$ cat config.mk
export PLATFORM = asap7
export DESIGN_NAME = input_port_ctrl
export DESIGN_NICKNAME = d
export VERILOG_FILES = /design/src/rtl/io_port_pkg.sv /design/src/rtl/input_debouncer.sv /design/src/rtl/input_port_ctrl.sv
export SDC_FILE = /design/constraint.sdc
export NUM_CORES = 1
export LEC_CHECK = 0
export ABC_AREA = 1
export BUFFER_PORTS_ARGS = -buffer_cell BUFx2_ASAP7_75t_R
export CAP_MARGIN = 10
export CORE_ASPECT_RATIO = 2
export CORE_MARGIN = 2
export CORE_UTILIZATION = 40
export CORNER = BC
export DETAILED_ROUTE_END_ITERATION = 12
export PLACE_DENSITY = 0.6
export SYNTH_ARGS = -nofsm -noshare
export SYNTH_HDL_FRONTEND = slang
export SYNTH_SLANG_ARGS = --single-unit
export TNS_END_PERCENT = 20
$ cat constraint.sdc
# times in ps, capacitances in fF
create_clock -name clk -period 145 [get_ports clk]
set_input_delay 43.5 -clock clk [delete_from_list [all_inputs] [get_ports clk]]
set_output_delay 43.5 -clock clk [all_outputs]
set_load 0.5 [all_outputs]
$ cat src/rtl/io_port_pkg.sv
// rtl/io_port_pkg.sv - shared register offsets and constants for the board input port
package io_port_pkg;

  // Register offsets on the CPU load/store bus
  localparam logic [2:0] OFS_SW_LO = 3'd0;
  localparam logic [2:0] OFS_SW_HI = 3'd1;
  localparam logic [2:0] OFS_KEY   = 3'd2;
  localparam logic [2:0] OFS_EDGE  = 3'd3;
  localparam logic [2:0] OFS_MASK  = 3'd4;

  // Push buttons are active-low; idle level is high
  localparam logic KEY_RELEASED = 1'b1;

  localparam int NUM_SW  = 10;
  localparam int NUM_KEY = 4;

  typedef logic [NUM_KEY-1:0] key_vec_t;
  typedef logic [NUM_SW-1:0]  sw_vec_t;

endpackage

$ cat src/rtl/input_debouncer.sv
// rtl/input_debouncer.sv - single-bit 2-flop synchroniser followed by a counting debouncer
module input_debouncer #(
  parameter int   DEBOUNCE_CYCLES = 4,
  parameter logic RESET_VAL       = 1'b0
) (
  input  logic clk,
  input  logic rst_n,
  input  logic i_pin,
  output logic o_deb,
  output logic o_deb_next
);

  localparam logic [7:0] LAST_COUNT = 8'(DEBOUNCE_CYCLES - 1);

  logic       r_sync1;
  logic       r_sync2;
  logic       r_deb;
  logic [7:0] r_cnt;

  logic       w_differ;
  logic       w_flip;

  assign w_differ = (r_sync2 != r_deb);
  // The debounced level follows only after DEBOUNCE_CYCLES consecutive disagreeing samples
  assign w_flip   = w_differ && (r_cnt == LAST_COUNT);

  // Two-flop synchroniser for the asynchronous pin
  always_ff @(posedge clk or negedge rst_n) begin
    if (!rst_n) begin
      r_sync1 <= RESET_VAL;
      r_sync2 <= RESET_VAL;
    end else begin
      r_sync1 <= i_pin;
      r_sync2 <= r_sync1;
    end
  end

  // Count disagreeing samples; any agreeing sample restarts the count
  always_ff @(posedge clk or negedge rst_n) begin
    if (!rst_n) begin
      r_cnt <= 8'd0;
      r_deb <= RESET_VAL;
    end else if (!w_differ) begin
      r_cnt <= 8'd0;
    end else if (w_flip) begin
      r_cnt <= 8'd0;
      r_deb <= r_sync2;
    end else begin
      r_cnt <= r_cnt + 8'd1;
    end
  end

  assign o_deb      = r_deb;
  // Level the debounced flop takes at the coming edge, used for same-edge press capture
  assign o_deb_next = w_flip ? r_sync2 : r_deb;

endmodule

$ cat src/rtl/input_port_ctrl.sv
// rtl/input_port_ctrl.sv - memory-mapped SW/KEY input peripheral with press capture and irq
module input_port_ctrl
  import io_port_pkg::*;
#(
  parameter int DEBOUNCE_CYCLES = 4,
  parameter int DATA_WIDTH      = 8
) (
  input  logic                  clk,
  input  logic                  rst_n,
  input  logic [9:0]            sw_in,
  input  logic [3:0]            key_in,
  input  logic [2:0]            addr,
  input  logic                  rd_en,
  input  logic                  wr_en,
  input  logic [DATA_WIDTH-1:0] wr_data,
  output logic [DATA_WIDTH-1:0] rd_data,
  output logic                  rd_valid,
  output logic                  irq
);

  sw_vec_t  w_sw_deb;
  sw_vec_t  w_sw_deb_next;
  key_vec_t w_key_deb;
  key_vec_t w_key_deb_next;
  key_vec_t w_press;
  key_vec_t w_w1c;
  logic [7:0] w_rd_byte;
  logic       w_unused;

  key_vec_t r_edge_cap;
  key_vec_t r_irq_mask;

  for (genvar g = 0; g < NUM_SW; g++) begin : g_sw
    input_debouncer #(
      .DEBOUNCE_CYCLES (DEBOUNCE_CYCLES),
      .RESET_VAL       (1'b0)
    ) u_deb (
      .clk        (clk),
      .rst_n      (rst_n),
      .i_pin      (sw_in[g]),
      .o_deb      (w_sw_deb[g]),
      .o_deb_next (w_sw_deb_next[g])
    );
  end

  for (genvar g = 0; g < NUM_KEY; g++) begin : g_key
    input_debouncer #(
      .DEBOUNCE_CYCLES (DEBOUNCE_CYCLES),
      .RESET_VAL       (KEY_RELEASED)
    ) u_deb (
      .clk        (clk),
      .rst_n      (rst_n),
      .i_pin      (key_in[g]),
      .o_deb      (w_key_deb[g]),
      .o_deb_next (w_key_deb_next[g])
    );
  end

  // A press is the debounced key falling 1->0 on this edge
  assign w_press = w_key_deb & ~w_key_deb_next;
  assign w_w1c   = (wr_en && (addr == OFS_EDGE)) ? wr_data[3:0] : '0;

  // Upper write bits and the SW look-ahead have no function here
  assign w_unused = ^{wr_data[DATA_WIDTH-1:4], w_sw_deb_next};

  // Press capture with write-one-to-clear; a same-edge press overrides the clear
  always_ff @(posedge clk or negedge rst_n) begin
    if (!rst_n) begin
      r_edge_cap <= '0;
    end else begin
      r_edge_cap <= (r_edge_cap & ~w_w1c) | w_press;
    end
  end

  // Interrupt mask register
  always_ff @(posedge clk or negedge rst_n) begin
    if (!rst_n) begin
      r_irq_mask <= '0;
    end else if (wr_en && (addr == OFS_MASK)) begin
      r_irq_mask <= wr_data[3:0];
    end
  end

  // Registered level interrupt from the current capture and mask state
  always_ff @(posedge clk or negedge rst_n) begin
    if (!rst_n) begin
      irq <= 1'b0;
    end else begin
      irq <= |(r_edge_cap & r_irq_mask);
    end
  end

  // Read decode from pre-edge register state, so a concurrent write is not seen
  always_comb begin
    w_rd_byte = 8'h00;
    case (addr)
      OFS_SW_LO: w_rd_byte = w_sw_deb[7:0];
      OFS_SW_HI: w_rd_byte = {6'd0, w_sw_deb[9:8]};
      OFS_KEY:   w_rd_byte = {4'd0, w_key_deb};
      OFS_EDGE:  w_rd_byte = {4'd0, r_edge_cap};
      OFS_MASK:  w_rd_byte = {4'd0, r_irq_mask};
      default:   w_rd_byte = 8'h00;
    endcase
  end

  // Read data holds between reads; valid pulses for each sampled read strobe
  always_ff @(posedge clk or negedge rst_n) begin
    if (!rst_n) begin
      rd_data  <= '0;
      rd_valid <= 1'b0;
    end else begin
      rd_valid <= rd_en;
      if (rd_en) begin
        rd_data <= DATA_WIDTH'(w_rd_byte);
      end
    end
  end

endmodule

==> results of run 1 <==
final cells by class:
| type | count | area (µm²) |
|---|---|---|
| Clock buffer | 25 | 6.882 |
| Multi-Input combinational cell | 500 | 53.92 |
| Tie cell | 172 | 7.523 |
| Inverter | 144 | 6.430 |
| Tap cell | 184 | 5.365 |
| Sequential cell | 172 | 65.20 |
| Fill cell | 1525 | 151.5 |
| Clock inverter | 7 | 0.5686 |
| Timing Repair Buffer | 132 | 11.12 |
cell families (layout without fill, tap and decap cells):
kind of cell / after synthesis / in the layout
other: 1 / 172
DFF: 172 / 172
AOI/OAI and AO/OA: 123 / 123
buffers and inverters: 147 / 308
and+or+nand+nor: 348 / 348
xor gates and xnor gates: 29 / 29
per-stage QoR:
| step | area (µm²) | worst slack (ps) |
|---|---|---|
| floorplan | 132.8 | -5.636 |
| global placement | 146.0 | -8.327 |
| detailed placement | 146.0 | -10.85 |
| CTS | 156.2 | -27.19 |
| global route | 157.0 | -32.19 |
| finish | 157.0 | -25.07 |
per-layer routing:
layer	part of all wire [%]	GRT usage, %	wire length, µm
M4	7.2	1.957	145
M5	1.8	1.695	37
M6	0	0	0
M3	50	10.66	996
M7	0	0	0
M2	41	12.37	829
state kept, by name (all words and copies together), names as in the netlist, 4 cells and up:
register / cells
g_sw.u_deb.o_deb: 10
g_sw.u_deb.r_sync1: 10
r_edge_cap: 4
rd_data: 8
g_sw.u_deb.r_sync2: 10
g_key.u_deb.r_sync1: 4
g_sw.u_deb.r_cnt: 80
g_key.u_deb.r_sync2: 4
g_key.u_deb.o_deb: 4
r_irq_mask: 4
g_key.u_deb.r_cnt: 32
where the power goes:
part | switching (mW) | internal (mW)
sequential | 0.273 | 1.73
combinational | 1.02 | 0.899
clock | 0.752 | 1.37
path summary, 6_finish.rpt:
check	start	endpoint
max	rd_data[0]$_DFFE_PN0P_	rd_data[0]
min	rd_en	rd_valid$_DFF_PN0_
max reg2reg	g_sw[7].u_deb.r_cnt[0]$_DFF_PN0_	g_sw[7].u_deb.r_cnt[2]$_DFF_PN0_
min reg2reg	g_sw[5].u_deb.r_sync1$_DFF_PN0_	g_sw[5].u_deb.r_sync2$_DFF_PN0_
max in group asynchronous	rst_n	g_key[0].u_deb.o_deb$_DFFE_PN1P_
min in group asynchronous	rst_n	g_sw[9].u_deb.r_cnt[5]$_DFF_PN0_
synthesized netlist by cell type (3+ instances only):
cell	number
NAND3x1	53
NOR2x2	3
XNOR2x2	12
AND4x1	14
AO32x1	4
AOI21x1	21
AO21x1	38
AO21x2	3
OAI21x1	33
DFFASRHQNx1	172
NAND2x1	53
NOR2x1	119
AOI221x1	3
AND2x2	37
AND3x1	59
XOR2x2	17
OA21x2	20
NOR3x1	9
INVx1	143
repair_timing:
action,in CTS,in global routing
resized for setup,16,10
setup buffers,2,4
hold buffers,31,0
pin swaps,0,8
setup endpoints to repair,17,40
hold endpoints to repair,22,0
==> impl_metrics.json, run 1 <==
{
  "crit_required_ps": 102,
  "core-area_um2": 308.5,
  "drive_gt1_share_pct": 23.70,
  "port_buffers": 34,
  "hold-worst-slack_ps": 4.976,
  "status": "complete, but fails checks",
  "setup_viol": 11,
  "die_y_um": 29.03,
  "period_minus_slack_ps": 170.1,
  "grt_pass1_wl_um": 3420,
  "ant_nets": 0,
  "synth_comb_area_leader": "simple AND/OR/NAND/NOR gates",
  "rrSetupSlack_ps": -3,
  "num_antenna_cells": 0,
  "synthSimpleGateAreaFrac_pct": 28.36,
  "dp_cells": 1267,
  "final_cells": 1336,
  "critical-path-top-delay-family": "flip-flops",
  "final_util_pct": 50.89,
  "startpoint_type": "register",
  "wl_per_cell_um": 1.503,
  "grt_max_degree": 36,
  "dieWidth_um": 16.52,
  "io_pins": 39,
  "worst_slack_ps": -25.07,
  "ys.flop_type": "DFFASRHQNx1",
  "slew_violations": 0,
  "drc": 0,
  "maxCapViolCount": 0,
  "fin_nets": 1168,
  "vias": 7726,
  "area_growth_pct": 25.26,
  "synth_top_cell_by_area": "DFFASRHQNx1",
  "wl_um": 2008,
  "power.total_mw": 6.043,
  "worst_slew_pin_slew_ps": 60.49,
  "ys_async_sr_fraction_pct": 100.0,
  "syn_avg_cell_area_um2": 0.1529,
  "synth-seq-cells": 172,
  "routed_via_density": 5.783,
  "place.gp.congestion": 0.5394,
  "synth_area_um2": 125.3,
  "cts_buffer_depth": 2,
  "cts_root_buf": "BUFx8",
  "ir_drop_mv": 12.45,
  "crit_buf_inv": 2,
  "setup_tns_ps": -213.2,
  "crit_fanout": 2,
  "rows": 92,
  "fmax_mhz": 5880,
  "synth_compound_gate_area_share_pct": 10.55,
  "cts_tree": "built",
  "cp.arrival_ps": 127,
  "worstSkewPairLatency_ps": 60,
  "ys_seq_area_share_pct": 52.02,
  "rsz0062_at_grt": "true",
  "synth-xor-area-share_pct": 3.711,
  "place_hpwl_um": 1531,
  "critPathMaxStageDelay_ps": 43,
  "crit_path_top_delay_cell": "DFFASRHQNx1",
  "dr.pass1.iters": 4,
  "cts_inserted_buffers": 17,
  "cp-end-kind": "primary output",
  "finalClockSkew_ps": 4.800,
  "max-slew-margin-rel_pct": 81.10,
  "power_density_mw_per_mm2": 38490,
  "grt_overflow": 0,
  "synth_top_area_share_pct": 52.02,
  "ff2ff_path_depth": 5,
  "violations": "setup timing",
  "fin_crit_sh_pct": 117.3,
  "path_depth": 2,
  "synth_cells": 820,
  "leakagePower_nw": 74.99,
  "final_cell_mix": "172 x DFFASRHQNx1, 172 x TIEHIx1, 137 x INVx1",
  "clk_pin_slew_ps": 10,
  "cts.sinks": 172,
  "min_path_type": "primary input to register",
  "grt_pass1_vias": 7363,
  "ys_warn_count": 1,
  "dieArea_um2": 479.6,
  "htree_levels": 4,
  "holdPathStages": 2,
  "synth_cell_types": 26,
  "finalHoldViolCount": 0,
  "synth.area.top_cells": "DFFASRHQNx1 52%, NOR2x1 8.3%, NAND3x1 6.8%, INVx1 5.0%, AND3x1 4.1%",
  "worstSetupPathType": "register to primary output",
  "start_util_pct": 40.63,
  "synth_fa_ha_area_share_pct": 0,
  "grt_usage_pct": 5.438,
  "drtIter0Drc": 181,
  "critical_path.cell_chain": "INVx2 -> BUFx3"
}
Note: power is estimated with default switching activity, not from simulation.
==> inputs of run 2 (changes only) <==
- PLACE_DENSITY: 0.6 -> 0.58
- clock period: 145 -> 160 ps (I/O delays scaled with it)
==> impl_metrics.json, run 2 (same netlist as run 1, synthesis figures left out) <==
{
  "wl_per_cell_um": 1.535,
  "p_int_mw": 3.367,
  "die_y_um": 29.03,
  "routed_via_density": 5.820,
  "ir_drop_mv": 11.07,
  "worst_slack_ps": -11.45,
  "worstSkewPairLatency_ps": 60,
  "period_minus_slack_ps": 171.5,
  "max-slew-margin-rel_pct": 80.42,
  "crit_fanout": 2,
  "place.gp.congestion": 0.5436,
  "worstSetupPathType": "register to primary output",
  "fillers": 1564,
  "io_pins": 39,
  "rsz0062_at_grt": "true",
  "worst_slew_pin_slew_ps": 62.66,
  "port_buffers": 34,
  "top_register": "g_sw.u_deb.r_cnt",
  "drc": 0,
  "rrSetupSlack_ps": 11,
  "area_growth_pct": 21.94,
  "cp-end-kind": "primary output",
  "num_antenna_cells": 0,
  "ant_nets": 0,
  "groute.layer.m4.usage_pct": 1.574,
  "grt_overflow": 0,
  "setup_viol": 10,
  "cts_buffer_depth": 2,
  "fin_nets": 1132,
  "setup_tns_ps": -94.99,
  "p_switching_mw": 1.824,
  "clk_pin_slew_ps": 10,
  "fmax_mhz": 5833,
  "wl_um": 1996,
  "maxCapViolCount": 0,
  "fin_crit_sh_pct": 107.2,
  "m3_usage_pct": 10.37,
  "cts.sinks": 172,
  "core-area_um2": 308.5,
  "final_util_pct": 49.54,
  "dieWidth_um": 16.52,
  "crit_required_ps": 112,
  "startpoint_type": "register",
  "cts_root_buf": "BUFx8",
  "place_hpwl_um": 1511,
  "p_sw_share_pct": 35.13,
  "top_usage_layer": "M2",
  "min_path_type": "primary input to register",
  "grt_pass1_vias": 7205,
  "clockPowerShare_pct": 35.7,
  "leakagePower_nw": 70.68,
  "m2_usage_pct": 12.77,
  "comb_power_share_pct": 28.8,
  "status": "complete, but fails checks",
  "reg_top3": "g_sw.u_deb.r_cnt: 80 flops, g_key.u_deb.r_cnt: 32 flops",
  "grt_max_degree": 38,
  "cp.arrival_ps": 123,
  "finalHoldViolCount": 0,
  "grt_usage_pct": 5.423,
  "dr.pass1.iters": 4,
  "power_density_mw_per_mm2": 33960,
  "htree_levels": 4,
  "drtIter0Drc": 178,
  "start_util_pct": 40.63,
  "largest_reg_flops": 80,
  "cts_inserted_buffers": 17,
  "multi_input_area_um2": 53.42,
  "final_cell_mix": "172 x DFFASRHQNx1, 172 x TIEHIx1, 140 x INVx1",
  "slew_violations": 0,
  "vias": 7566,
  "cts_tree": "built",
  "drive_gt1_share_pct": 20.16,
  "rows": 92,
  "seqPwrFrac_pct": 35.5,
  "regArea_um2": 65.20,
  "dieArea_um2": 479.6,
  "violations": "setup timing",
  "grt_pass1_wl_um": 3402,
  "finalClockSkew_ps": 5.611
}
[run 2: cell types whose count changed in the layout (fill, tap and decap cells not counted), sizes merged]
cell	previous run	this run
INV	151	155
BUF	157	117
[run 2: metal layers]
metal,share of wire (%),vias to the layer above,routed length (µm)
M4,5.7,28,113
M7,0,-,0
M1,-,3004,-
M5,2.4,0,47
M3,49,219,980
M2,43,4315,855
M6,0,0,0
[run 2: power by group through the flow]
| stage | Clock (mW) | Sequential, mW | Combinational [mW] |
|---|---|---|---|
| global route | 1.94 | 1.86 | 1.58 |
| finish | 1.85 | 1.84 | 1.50 |
| detailed placement | 0 | 1.87 | 1.47 |
| CTS | 1.89 | 1.85 | 1.50 |
| global placement | 0 | 1.87 | 1.46 |
| floorplan | 0 | 1.86 | 1.20 |
[run 2: cell type report]
class | instances | share of cell area (%)
sequential | 172 | 42.66
multi-input combinational | 500 | 34.95
timing repair buffer | 96 | 5.132
tie | 172 | 4.922
inverter | 144 | 4.178
clock buffer | 21 | 4.006
tap | 184 | 3.510
clock inverter | 11 | 0.6391
[run 2: repair_timing]
action,CTS,global route
setup buffers,1,2
pin swaps,0,0
hold buffers,28,0
cloned,0,0
endpoints found under the hold margin,14,0
endpoints found under the setup margin,10,10
gates resized for setup,11,2
[run 2: critical path, cell delays in order (launching register included)]
cell         delay, ps
DFFASRHQNx1         38
INVx1               12
BUFx3               14
[run 2: worst paths after layout]
| path | endpoint | start | cells after the start |
|---|---|---|---|
| max in group asynchronous | g_key[1].u_deb.r_cnt[5]$_DFF_PN0_ | rst_n | 3 |
| min in group asynchronous | g_sw[2].u_deb.r_cnt[0]$_DFF_PN0_ | rst_n | 2 |
| max reg2reg | g_sw[6].u_deb.r_cnt[2]$_DFF_PN0_ | g_sw[6].u_deb.r_cnt[0]$_DFF_PN0_ | 5 |
| max | rd_data[6] | rd_data[6]$_DFFE_PN0P_ | 2 |
| min reg2reg | g_sw[9].u_deb.r_sync2$_DFF_PN0_ | g_sw[9].u_deb.r_sync1$_DFF_PN0_ | 1 |
| min | r_irq_mask[3]$_DFFE_PN0P_ | wr_data[3] | 2 |
[run 2: metrics by stage]
stage	std cells	area, µm²	total power, mW	worst slack (ps)	hold WS (ps)
final	1300	152.8	5.191	-11.45	5.457
after global routing	1300	152.8	5.390	-17.86	2.829
after CTS	1298	152.6	5.236	-14.55	2.858
after detailed placement	1237	143.2	3.343	-1.224	31.20
after global placement	1237	143.2	3.330	0.9458	31.01
after floorplan	991	132.8	3.058	9.364	22.21
==> inputs of run 3 (changes only) <==
- CTS_BUF_LIST: unset -> BUFx8_ASAP7_75t_R
==> impl_metrics.json, run 3 (same netlist as run 1, synthesis figures left out) <==
{
  "status": "complete, but fails checks",
  "violations": "setup timing",
  "cts_tree": "built",
  "port_buffers": 34,
  "crit_required_ps": 112,
  "final_cells": 1288,
  "grt_overflow": 0,
  "htree_levels": 4,
  "ff2ff_path_depth": 5,
  "worst_slack_ps": -2.668,
  "regArea_um2": 65.20,
  "period_minus_slack_ps": 162.7,
  "finalClockSkew_ps": 4.976,
  "final_cell_mix": "172 x DFFASRHQNx1, 172 x TIEHIx1, 141 x INVx1",
  "dr.pass1.iters": 4,
  "max-slew-margin-rel_pct": 80.19,
  "multi_input_area_um2": 53.42,
  "place_hpwl_um": 1511,
  "min_from": "key_in[3]",
  "num_antenna_cells": 0,
  "dp_cells": 1237,
  "finalHoldViolCount": 0,
  "reg_top3": "g_sw.u_deb.r_cnt: 80 flops, g_key.u_deb.r_cnt: 32 flops",
  "grt_max_degree": 38,
  "io_pins": 39,
  "place.gp.congestion": 0.5436,
  "cp-end-kind": "primary output",
  "grt_pass1_wl_um": 3386,
  "fillers": 1582,
  "worstSetupPathType": "register to primary output",
  "rr_endpoint": "g_sw[6].u_deb.r_cnt[2]$_DFF_PN0_",
  "area_growth_pct": 19.11,
  "worstSkewPairLatency_ps": 51,
  "rsz0062_at_grt": "true",
  "holdPathStages": 2,
  "critical_path.cell_chain": "INVx1 -> BUFx3",
  "critPathMaxStageDelay_ps": 40,
  "maxCapViolCount": 0,
  "power.total_mw": 4.532,
  "grt_pass1_vias": 7143,
  "ant_nets": 0,
  "startpoint_type": "register",
  "cts_root_buf": "BUFx8",
  "routed_via_density": 5.873,
  "fin_nets": 1120,
  "finalInstanceArea_um2": 149.3,
  "wl_um": 1988,
  "top_register": "g_sw.u_deb.r_cnt",
  "holdPathEnd": "g_key[3].u_deb.r_sync1$_DFF_PN1_",
  "core-area_um2": 308.5,
  "min_path_type": "primary input to register",
  "rrSetupSlack_ps": 12,
  "fmax_mhz": 6147,
  "dp_slack_ps": -1.224,
  "drtIter0Drc": 167,
  "clk_pin_slew_ps": 15,
  "power_density_mw_per_mm2": 30350,
  "worst_slew_pin_slew_ps": 63.38,
  "crit_path_top_delay_cell": "DFFASRHQNx1",
  "placed_cell_area_um2": 143.2,
  "grt_usage_pct": 5.393,
  "wl_per_cell_um": 1.543,
  "drive_gt1_share_pct": 19.20,
  "vias": 7564,
  "cts_inserted_buffers": 17,
  "cp.arrival_ps": 115,
  "dieWidth_um": 16.52,
  "die_y_um": 29.03,
  "leakagePower_nw": 67.00,
  "slew_violations": 0,
  "setup_viol": 8,
  "regToRegStartpoint": "g_sw[6].u_deb.r_cnt[0]$_DFF_PN0_",
  "dieArea_um2": 479.6,
  "cts_buffer_depth": 2,
  "largest_reg_flops": 80,
  "crit_fanout": 2,
  "start_util_pct": 40.63,
  "rows": 92,
  "drc": 0,
  "fin_crit_sh_pct": 101.7,
  "cts.sinks": 172,
  "ir_drop_mv": 6.815
}
[run 3: changes by cell type in the layout (fill, tap and decap cells not counted), sizes merged]
cell  before  now
BUF      117  103
INV      155  157
[run 3: routing by layer]
layer	wire length, µm	GRT usage (%)	up-vias
M1	-	-	2980
M2	850	12.73	4329
M3	976	10.28	226
M4	117	1.724	29
M5	43	1.796	0
M6	0	0	0
M7	0	0	-
[run 3: per-stage QoR]
step / hold WS [ps] / setup TNS, ps / utilization, %
floorplan: 22.21 / 0 / -
global placement: 31.01 / 0 / 46.43
detailed placement: 31.20 / -4.166 / 46.43
CTS: 4.151 / -36.97 / 48.36
global route: 2.164 / -65.79 / 48.39
finish: 5.995 / -15.91 / 48.39
[run 3: final cells by class]
class / instances / share of cell area (%)
Inverter: 144 / 4.268
Tie cell: 172 / 5.039
Clock buffer: 19 / 2.227
Multi-Input combinational cell: 500 / 35.78
Timing Repair Buffer: 84 / 4.688
Clock inverter: 13 / 0.7324
Sequential cell: 172 / 43.67
Tap cell: 184 / 3.594
[run 3: worst max-delay path by stage]
| stage | cells past startpoint | slack [ps] | endpoint | from |
|---|---|---|---|---|
| 4_1_cts | 2 | -5 | rd_data[6] | rd_data[6]$_DFFE_PN0P_ |
| 3_3_place_gp | 5 | 0.9 | r_irq_mask[3]$_DFFE_PN0P_ | addr[0] |
| 5_1_grt | 2 | -9 | rd_data[6] | rd_data[6]$_DFFE_PN0P_ |
| 6_report | 2 | -3 | rd_data[5] | rd_data[5]$_DFFE_PN0P_ |
| 3_5_place_dp | 5 | -1 | r_irq_mask[3]$_DFFE_PN0P_ | addr[0] |
| 2_1_floorplan | 5 | 9 | g_sw[7].u_deb.r_cnt[6]$_DFF_PN0_ | g_sw[7].u_deb.r_cnt[0]$_DFF_PN0_ |
[run 3: report_power, final]
part / switching [mW] / internal [mW] / total, mW
Sequential: 0.271 / 1.57 / 1.84
Combinational: 0.831 / 0.662 / 1.49
Clock: 0.619 / 0.582 / 1.20
Total: 1.72 / 2.81 / 4.53
[run 3: critical path: cells and delay by family, from the launching register on]
family / cells / cell delay (ps)
flip-flops: 1 / 40
buffers and inverters: 2 / 25
[run 3: what timing repair did]
item	4_1_cts	5_1_grt
setup buffers	4	1
endpoints found under the hold margin	14	0
cloned	0	0
resized for setup	10	2
hold buffers	14	0
setup endpoints to repair	9	10
